<file path="src/rtl/serial_pattern_tx_if.sv">
// Word handshake and serial output bundle for serial_pattern_tx.
// The master drives words in, and the slave (the transmitter) drives the serial stream out.
interface serial_pattern_tx_if #(
    parameter int WIDTH = 16
);
    logic [WIDTH-1:0] din;
    logic             load;
    logic             ready;
    logic             dout;
    logic             busy;
    logic             last;

    modport master (
        output din,
        output load,
        input  ready,
        input  dout,
        input  busy,
        input  last
    );

    modport slave (
        input  din,
        input  load,
        output ready,
        output dout,
        output busy,
        output last
    );
endinterface

</file>
<file path="src/rtl/serial_pattern_tx.sv">
// LSB-first parallel-to-serial transmitter with gapless back-to-back words.
// Define SERIAL_TX_PARITY_EN to append one even-parity bit after each word's MSB.
//
// state  | meaning
// IDLE   | no word in flight; ready for a load
// SHIFT  | data bit cnt of the current word is on dout
// PARITY | even parity of the word is on dout (SERIAL_TX_PARITY_EN only)
module serial_pattern_tx #(
    parameter int WIDTH = 16
) (
    input  logic                  clk,
    input  logic                  rst,
    serial_pattern_tx_if.slave    link
);

    localparam int CW = (WIDTH > 2) ? $clog2(WIDTH) : 1;
    localparam logic [CW-1:0] CNT_LAST = CW'(WIDTH - 1);

`ifdef SERIAL_TX_PARITY_EN
    typedef enum logic [1:0] {
        IDLE   = 2'd0,
        SHIFT  = 2'd1,
        PARITY = 2'd2
    } state_t;
`else
    typedef enum logic [1:0] {
        IDLE   = 2'd0,
        SHIFT  = 2'd1
    } state_t;
`endif

    state_t           state_q, state_d;
    logic [WIDTH-1:0] sh_q, sh_d;
    logic [CW-1:0]    cnt_q, cnt_d;
`ifdef SERIAL_TX_PARITY_EN
    logic             par_q, par_d;
`endif

    always_ff @(posedge clk) begin
        if (rst) begin
            state_q <= IDLE;
            sh_q    <= '0;
            cnt_q   <= '0;
`ifdef SERIAL_TX_PARITY_EN
            par_q   <= 1'b0;
`endif
        end else begin
            state_q <= state_d;
            sh_q    <= sh_d;
            cnt_q   <= cnt_d;
`ifdef SERIAL_TX_PARITY_EN
            par_q   <= par_d;
`endif
        end
    end

    always_comb begin
        state_d    = state_q;
        sh_d       = sh_q;
        cnt_d      = cnt_q;
`ifdef SERIAL_TX_PARITY_EN
        par_d      = par_q;
`endif
        link.ready = 1'b0;
        link.dout  = 1'b0;
        link.busy  = 1'b0;
        link.last  = 1'b0;

        case (state_q)
            IDLE: begin
                link.ready = 1'b1;
                if (link.load) begin
                    sh_d    = link.din;
                    cnt_d   = '0;
`ifdef SERIAL_TX_PARITY_EN
                    par_d   = 1'b0;
`endif
                    state_d = SHIFT;
                end
            end

            SHIFT: begin
                link.dout = sh_q[0];
                link.busy = 1'b1;
                sh_d      = sh_q >> 1;
                cnt_d     = cnt_q + 1'b1;
`ifdef SERIAL_TX_PARITY_EN
                par_d     = par_q ^ sh_q[0];
                if (cnt_q == CNT_LAST) begin
                    state_d = PARITY;
                end
`else
                if (cnt_q == CNT_LAST) begin
                    link.last  = 1'b1;
                    link.ready = 1'b1;
                    // Reloading here keeps the stream gapless across words.
                    if (link.load) begin
                        sh_d    = link.din;
                        cnt_d   = '0;
                        state_d = SHIFT;
                    end else begin
                        state_d = IDLE;
                    end
                end
`endif
            end

`ifdef SERIAL_TX_PARITY_EN
            PARITY: begin
                link.dout  = par_q;
                link.busy  = 1'b1;
                link.last  = 1'b1;
                link.ready = 1'b1;
                if (link.load) begin
                    sh_d    = link.din;
                    cnt_d   = '0;
                    par_d   = 1'b0;
                    state_d = SHIFT;
                end else begin
                    state_d = IDLE;
                end
            end
`endif

            default: begin
                state_d = IDLE;
            end
        endcase
    end

endmodule

</file>
<file path="src/flat_wrapper.sv">
// flat-port wrapper written by rule: the top's interface ports become plain ports
module serial_pattern_tx_flat 
#(
    parameter int WIDTH = 16
)
  (clk, rst, link_din, link_load, link_ready, link_dout, link_busy, link_last);
  serial_pattern_tx_if #(.WIDTH(WIDTH)) link_i ();
  input  logic clk;
  input  logic rst;
  input wire logic [$bits(link_i.din)-1:0] link_din;
  input wire logic [$bits(link_i.load)-1:0] link_load;
  output wire logic [$bits(link_i.ready)-1:0] link_ready;
  output wire logic [$bits(link_i.dout)-1:0] link_dout;
  output wire logic [$bits(link_i.busy)-1:0] link_busy;
  output wire logic [$bits(link_i.last)-1:0] link_last;
  assign link_i.din = link_din;
  assign link_i.load = link_load;
  assign link_ready = link_i.ready;
  assign link_dout = link_i.dout;
  assign link_busy = link_i.busy;
  assign link_last = link_i.last;
  serial_pattern_tx #(.WIDTH(WIDTH)) u_core (.clk(clk), .rst(rst), .link(link_i));
endmodule
</file>
<file path="config.mk">
export PLATFORM = ihp-sg13g2
export DESIGN_NAME = serial_pattern_tx_flat
export DESIGN_NICKNAME = d
export VERILOG_FILES = /design/src/rtl/serial_pattern_tx_if.sv /design/src/rtl/serial_pattern_tx.sv /design/src/flat_wrapper.sv
export SDC_FILE = /design/constraint.sdc
export NUM_CORES = 1
export LEC_CHECK = 0
export ABC_AREA = 0
export BUFFER_PORTS_ARGS = -buffer_cell sg13g2_buf_2
export CAP_MARGIN = 20
export CORE_MARGIN = 25
export CORE_UTILIZATION = 53
export CTS_CLUSTER_DIAMETER = 120
export DETAILED_ROUTE_END_ITERATION = 12
export MAX_ROUTING_LAYER = Metal4
export PLACE_DENSITY = 0.8
export REMOVE_ABC_BUFFERS = 1
export SETUP_SLACK_MARGIN = 0.15
export SLEW_MARGIN = 10
export SYNTH_ARGS = -nofsm -noshare
export SYNTH_HDL_FRONTEND = slang
export SYNTH_SLANG_ARGS = --single-unit
</file>
<file path="constraint.sdc">
create_clock -name clk -period 1.1 [get_ports clk]
set_input_delay 0.055 -clock clk [delete_from_list [all_inputs] [get_ports clk]]
set_output_delay 0.055 -clock clk [all_outputs]
set_load 0.01 [all_outputs]
</file>
=== Word-level counts from Yosys, hierarchy flattened ===
Index checks and enable logic that the tools add are counted.

* Logic and storage cells: 29
* Input bits: 19
* Output and inout bits: 4
* Flip-flop bits (word level): 22

* Mux-type cells: 17
* Eq/ne operators: 4
* Add/sub/neg operators: 1
* Reductions and logical operators: 4

{| class="wikitable"
|+ Operators with widths
! operator !! count
|-
| 16-bit 2-to-1 mux || 3
|-
| 16-bit case mux with 2 select lines || 1
|-
| 4-bit 2-to-1 mux || 3
|-
| 4-bit case mux with 2 select lines || 1
|-
| 1-bit 2-to-1 mux || 5
|-
| 4-bit by 1-bit adder with 4-bit output (second input constant) || 1
|-
| 4-bit == test (second input constant) || 1
|-
| 2-bit 2-to-1 mux || 2
|-
| 2-bit case mux with 2 select lines || 1
|-
| 2-bit AND reduction || 2
|-
| 2-bit by 1-bit == test with 1-bit output (second input constant) || 1
|-
| 2-bit zero test || 1
|-
| 2-bit by 1-bit inequality test with 1-bit output (second input constant) || 1
|-
| 2-bit inequality test (second input constant) || 1
|-
| 1-bit case mux with 2 select lines || 1
|-
| 2-bit nonzero test || 1
|}

=== Logic depth before layout (Yosys ltp) ===
Gate-level depths: netlist of the first run.

* Depth after elaboration: 4
* Gate-level depth with buffers: 5
* Mapped depth without buffers: 3

=== Worst setup path before layout of the first run ===
OpenSTA, ideal clock, no wires.

* Path kind: register to register
* Start point: register u_core.cnt_q[0]
* End point: register u_core.sh_q[5]
* Arrival time: 0.723 ns
* Required time: 0.965 ns
* Path slack: 0.243 ns
* Cell stages (with the launch flop): 6
* Library setup time: 0.135 ns
* Path buffers: 2
* Clock period less this slack: 0.857 ns
* Path through: dfrbpq_1 > and4_1 > buf_8 > buf_16 > nor3_1 > nor4_2

* Longest elaborated chain between the ends: 3

{| class="wikitable"
|+ RTL lines
! item !! line !! RTL
|-
| from (decl) || serial_pattern_tx.sv:34 || <nowiki>logic [CW-1:0] cnt_q, cnt_d;</nowiki>
|-
| from (signal assigned) || serial_pattern_tx.sv:50 || <nowiki>cnt_q <= cnt_d;</nowiki>
|-
| 4-bit == test || serial_pattern_tx.sv:93 || <nowiki>if (cnt_q == CNT_LAST) begin</nowiki>
|-
| 16-bit 2-to-1 mux || serial_pattern_tx.sv:93 ||
|-
| 16-bit case mux with 2 select lines || serial_pattern_tx.sv:69 || <nowiki>case (state_q)</nowiki>
|-
| to (signal assigned) || serial_pattern_tx.sv:42 || <nowiki>sh_q <= '0;</nowiki>
|-
| to (signal assigned) || serial_pattern_tx.sv:49 || <nowiki>sh_q <= sh_d;</nowiki>
|-
| to (decl) || serial_pattern_tx.sv:33 || <nowiki>logic [WIDTH-1:0] sh_q, sh_d;</nowiki>
|}

Every way passes these cells.
A chain may end at the register's enable or synchronous reset.

=== Worst setup path in the final report of the first run ===
* Start point: register u_core.cnt_q[1]
* End point: register u_core.sh_q[9]

The elaborated chain is that of the path after synthesis.

==> results of run 1 <==
==> power groups by stage <==
stage,combinational (mW),sequential [mW],clock [mW]
after global routing,0.255,1.12,0.311
after detailed placement,0.213,1.13,0
final,0.232,1.11,0.273
after CTS,0.216,1.11,0.281
after global placement,0.203,1.13,0
after floorplan,0.125,1.13,0
==> kinds of logic (layout without fill, tap and decap cells) <==
family,count (synthesis),after routing
flip-flops,21,21
AND/OR/NAND/NOR,67,67
multiplexers,15,15
other,1,21
AO/OA/AOI/OAI,35,35
buffers and inverters,19,66
==> worst paths after layout <==
kind                                         to             from  cells past startpoint
worst max register to register   u_core.sh_q[9]  u_core.cnt_q[1]                      5
worst min register to register  u_core.cnt_q[3]  u_core.cnt_q[3]                      2
worst max-delay path             u_core.sh_q[9]  u_core.cnt_q[1]                      5
worst min-delay path            u_core.sh_q[10]     link_din[10]                      3
==> timing repair <==
action | CTS | global route
hold endpoints to repair | 1 | 0
resized for setup | 8 | 17
gates cloned | 0 | 0
setup endpoints to repair | 16 | 17
setup buffers | 4 | 5
hold buffers | 1 | 0
pin swaps | 1 | 2
==> layout make-up <==
type	count	area [µm²]	area share [%]
multi-input combinational	117	1340	42.7
clock inverter	3	16.3	0.521
timing repair buffer	54	523	16.7
clock buffer	5	45.4	1.45
sequential	21	1040	33.0
tie	21	152	4.86
inverter	4	23.6	0.752
==> tightest hold or removal path, cell delays in order <==
cell and delay, ps:
buf_2 60, o21ai_1 90, a221oi_1 60
==> sequential cells by signal, indices dropped and copies added (netlist names) <==
signal and flops:
u_core.sh_q 16, u_core.state_q 1, u_core.cnt_q 4
==> per-layer routing <==
metal	wire, µm	up-vias
Metal2	3090	607
Metal3	2010	45
Metal4	244	0
Metal1	-	704
Metal5	0	-
==> per-stage QoR <==
step                      utilization [%]  power [mW]  std cells  setup TNS (ps)
after floorplan                         -        1.25        163            -195
after global routing                 66.7        1.68        225               0
after global placement               60.8        1.33        207               0
after detailed placement             60.8        1.35        207               0
after CTS                            63.6        1.61        220               0
final                                66.7        1.62        225               0
==> layout by cell type (no fill, tap or decap), types with 6 or more instances in the layout <==
cell type,instances
dfrbpq_1,17
tiehi,21
nor3_2,7
buf_1,21
nor4_1,6
nor2_1,15
mux2_1,15
inv_1,6
buf_2,32
o21ai_1,24
nor3_1,15
==> out/metrics.cfg, run 1 <==
[outcome]
status=finished, final reports clean

[synthesis]
synth_warnings=1
synth_comb_area_leader=simple AND/OR/NAND/NOR gates
avgSynthCellArea_um2=16.3
ys_types=28
synth-compound-area-share_pct=13.6
synth-seq-area-share_pct=40.0
synth_top_area_share_pct=40.0
synthTopCellsByArea=dfrbpq_1 40%, mux2_1 11%, o21ai_1 8.5%, nor3_1 7.8%, nor2_1 4.5%
ys_ff_latch=21
synth_area_um2=2570
yosys.area_share.simple_pct=25.5
ys_dominant_reg_cell=dfrbpq_1
synth-xor-area-share_pct=0
synthCells=158
synth.most_common_cell=o21ai_1
synth_mux_area_share_pct=10.6
netlist_top_cells_count=24 x o21ai_1, 22 x nor3_1, 21 x dfrbpq_1
yosysTopAreaCell=dfrbpq_1

[final_layout]
drive_gt1_share_pct=25.3
area_growth_pct=21.9
antennaDiodeCount=0
post-route-cell-area_um2=3140
layout.nets=243
fill_cells=225

[power_and_ir_drop]
swShare_pct=19.9
switchingPower_mw=0.322
intPower_mw=1.30
ir_worst_vdd_uv=6010
pwr-share-comb_pct=14.3
power.density_nw_per_um2=517
p_leak_nw=118
seq_power_share_pct=68.8
clockPowerShare_pct=16.9

[setup_path]
path_class=register to register
cp_slowest_cell=dfrbpq_2
rrSetupSlack_ps=160
required_ps=1180
path_delay_family=simple AND/OR/NAND/NOR gates
arrival_ps=1020
path_buf_inv=2
cp_cell_sequence=nand4_1 -> buf_2 -> buf_1 -> nor3_2 -> nor4_2
path_max_fanout=6
critPathMaxStageDelay_ps=230
startpoint_type=register
critPathCaptureType=register

[timing]
hold_slack_ps=87.6
fanout_violations=0
rsz0062_at_grt=yes
finalCritPeriodShare_pct=85.7
hold_violations=0
setup_viol=0
clock.fmax_mhz=1060
finalWorstSetupSlack_ps=158
slew_viol_final=0
slew_headroom_pct=90.3
clock_skew_ps=14.6
min_period_ps=942
worstMarginPinSlew_ps=243

[clocking]
cts_max_path_buffers=2
cts-root-buf=buf_2
htreeDepth=2
insertion_delay_ps=210
cts_buffers=5
clkTransAtPathRegs_ps=80
cts_sinks=21
cts_tree=done

[global_routing]
grt_use_metal2_pct=14.3
gr-total-overflow=0
antenna_found_initial=0
grtUsageTotal_pct=7.19
grt_pass1_vias=1317
grt_busiest_layer=Metal2
grt_pass1_wl_mm=8.09
use_metal4_pct=0.0664
grt_max_degree=9
grt_use_metal3_pct=7.22

[route]
vias_per_cell=6.03
route.vias.total=1356
drc_errors=0
routed_wl_mm=5.35
first_iter_violations=92
final_antenna_net_count=0
wl_per_cell_um=23.8
dr.pass1.iters=4

[floorplanning]
fp.dieW_um=120
die_area_um2=14300
rows=18
ios=23
coreArea_um2=4700
taps=0
die_y_um=120
start_util_pct=54.7

[place]
dp_slack_ps=111
finalWeightedCongestion=0.591
place_area_um2=2860
port_buffers=22
dp_hpwl_mm=4.01

[min_path]
hold_class=primary input to register

[job]
max_cap_viol_count=0

No activity file was read; power rests on OpenSTA's default activity.
==> run 2: changes to the inputs <==
--- a/config.mk
+++ b/config.mk
@@ -6,8 +6,9 @@
 export NUM_CORES = 1
 export LEC_CHECK = 0
 export ABC_AREA = 0
-export BUFFER_PORTS_ARGS = -buffer_cell sg13g2_buf_2
+export BUFFER_PORTS_ARGS = -buffer_cell sg13g2_buf_1
 export CAP_MARGIN = 20
+export CORE_ASPECT_RATIO = 1.2
 export CORE_MARGIN = 25
 export CORE_UTILIZATION = 53
 export CTS_CLUSTER_DIAMETER = 120
==> run 2 against run 1 <==
Global-route usage is 0.13 points higher. Power is 4.6% higher. Clock-buffer cell count stayed put. Core utilization is 0.23 points higher. Largest cell class unchanged. First-iteration DRC count is 71% higher. Highest routed layer unchanged.
==> out/metrics.cfg, run 2 (synthesis results as in run 1) <==
[outcome]
status=finished, final reports clean

[timing]
hold_slack_ps=6.06
clock.fmax_mhz=1100
tns_ps=0
finalCritPeriodShare_pct=82.8
clock_skew_ps=1.25
worstMarginPinSlew_ps=192
hold_violations=0
min_period_ps=911
slew_viol_final=0
fanout_violations=0
slew_headroom_pct=92.4
setup_viol=0
rsz0062_at_grt=yes

[place]
finalWeightedCongestion=0.605
dp_hpwl_mm=4.00
port_buffers=22
placed_cells=204

[final_layout]
fill_cells=225
drive_gt1_share_pct=16.1
largest_reg_flops=16
layout.nets=236
final_common_cell=buf_1
final_cell_mix=32 x buf_1, 24 x o21ai_1, 21 x nor3_1, 21 x tiehi, 16 x dfrbpq_1
stdcell_count=218
antennaDiodeCount=0
area_growth_pct=17.4
largestRegisters=u_core.sh_q (16), u_core.cnt_q (4), u_core.state_q (1)
top_register=u_core.sh_q

[setup_path]
path_max_fanout=5
critPathCaptureType=register
path_delay_family=simple AND/OR/NAND/NOR gates
cp_slowest_cell=dfrbpq_2
required_ps=1180
crit_top_cell=buf_2
startpoint_type=register
path_buf_inv=3
path_depth=6
r2r-start=u_core.cnt_q[0]
crit_start=u_core.cnt_q[0]
path_class=register to register
arrival_ps=990
cp_cell_sequence=nand4_1 -> buf_2 -> buf_8 -> buf_2 -> nor3_1 -> nor4_2
critPathMaxStageDelay_ps=200
rr_worst_depth=6

[route]
wl_per_cell_um=23.7
wl_metal3_mm=1.82
route.vias.total=1315
routed_wl_mm=5.16
drc_errors=0
final_antenna_net_count=0
first_iter_violations=157
metal2_length_mm=3.14
vias_per_cell=6.03
wl_metal4_um=201
dr.pass1.iters=4

[floorplanning]
ios=23
coreArea_um2=4520
die_y_um=126
die_area_um2=14400
rows=19
fp.dieW_um=114
taps=0
start_util_pct=57.0

[power_and_ir_drop]
ir_worst_vdd_uv=4380
power.density_nw_per_um2=561
p_total_mw=1.69
p_leak_nw=109

[clocking]
clkTransAtPathRegs_ps=40
insertion_delay_ps=190
cts_max_path_buffers=2
cts_buffers=5
cts_sinks=21
cts_tree=done
cts-root-buf=buf_4
htreeDepth=2

[global_routing]
antenna_found_initial=0
grt_pass1_wl_mm=8.37
grt_pass1_vias=1313
grt_max_degree=9
gr-total-overflow=0
grtUsageTotal_pct=7.32

[min_path]
hold_path.startpoint=rst
hold_depth=2
hold_class=primary input to register

[job]
max_cap_viol_count=0

## run 2: cell types whose count changed in the layout (fill, tap and decap cells not counted), moves of 6 or more
cell / previous run / this run
nor3_1: 15 / 21
nor3_2: 7 / 1
buf_4: 1 / 7
buf_1: 21 / 32
buf_2: 32 / 10
## run 2: per-layer routing
metal / up-vias / track usage [%] / part of all wire [%]
Metal5: - / - / 0
Metal4: 0 / 0.132 / 3.9
Metal3: 46 / 6.74 / 35
Metal2: 576 / 15.2 / 61
Metal1: 693 / - / -
## run 2: final timing paths
path / end / slack, ps
min: u_core.state_q[0] / 6
max reg2reg: u_core.sh_q[8] / 190
min reg2reg: u_core.cnt_q[3] / 340
max: u_core.sh_q[8] / 190
## run 2: per-stage QoR
step	utilization (%)	setup slack [ps]	instance area (µm²)
after floorplan	-	-32.5	2480
after global placement	61.8	158	2790
after detailed placement	61.8	90.9	2790
after CTS	64.6	150	2920
after global routing	66.9	115	3020
final	66.9	189	3020
## run 2: power breakdown
| part | switching, mW | internal [mW] |
|---|---|---|
| clock network | 0.184 | 0.176 |
| registers | 0.0271 | 1.09 |
| logic | 0.116 | 0.0982 |
| total | 0.327 | 1.37 |
## run 2: final cells by class
type,instances,area (µm²),share of cell area [%]
sequential,21,1040,34.4
multi-input combinational,117,1290,42.8
timing repair buffer,47,423,14.0
clock buffer,5,72.6,2.40
inverter,4,25.4,0.841
tie,21,152,5.05
clock inverter,3,16.3,0.541
## run 2: repair_timing
item / 4_1_cts / 5_1_grt
setup buffers: 2 / 4
setup endpoints to repair: 16 / 13
pin swaps: 1 / 1
resized for setup: 11 / 12
hold buffers: 0 / 0
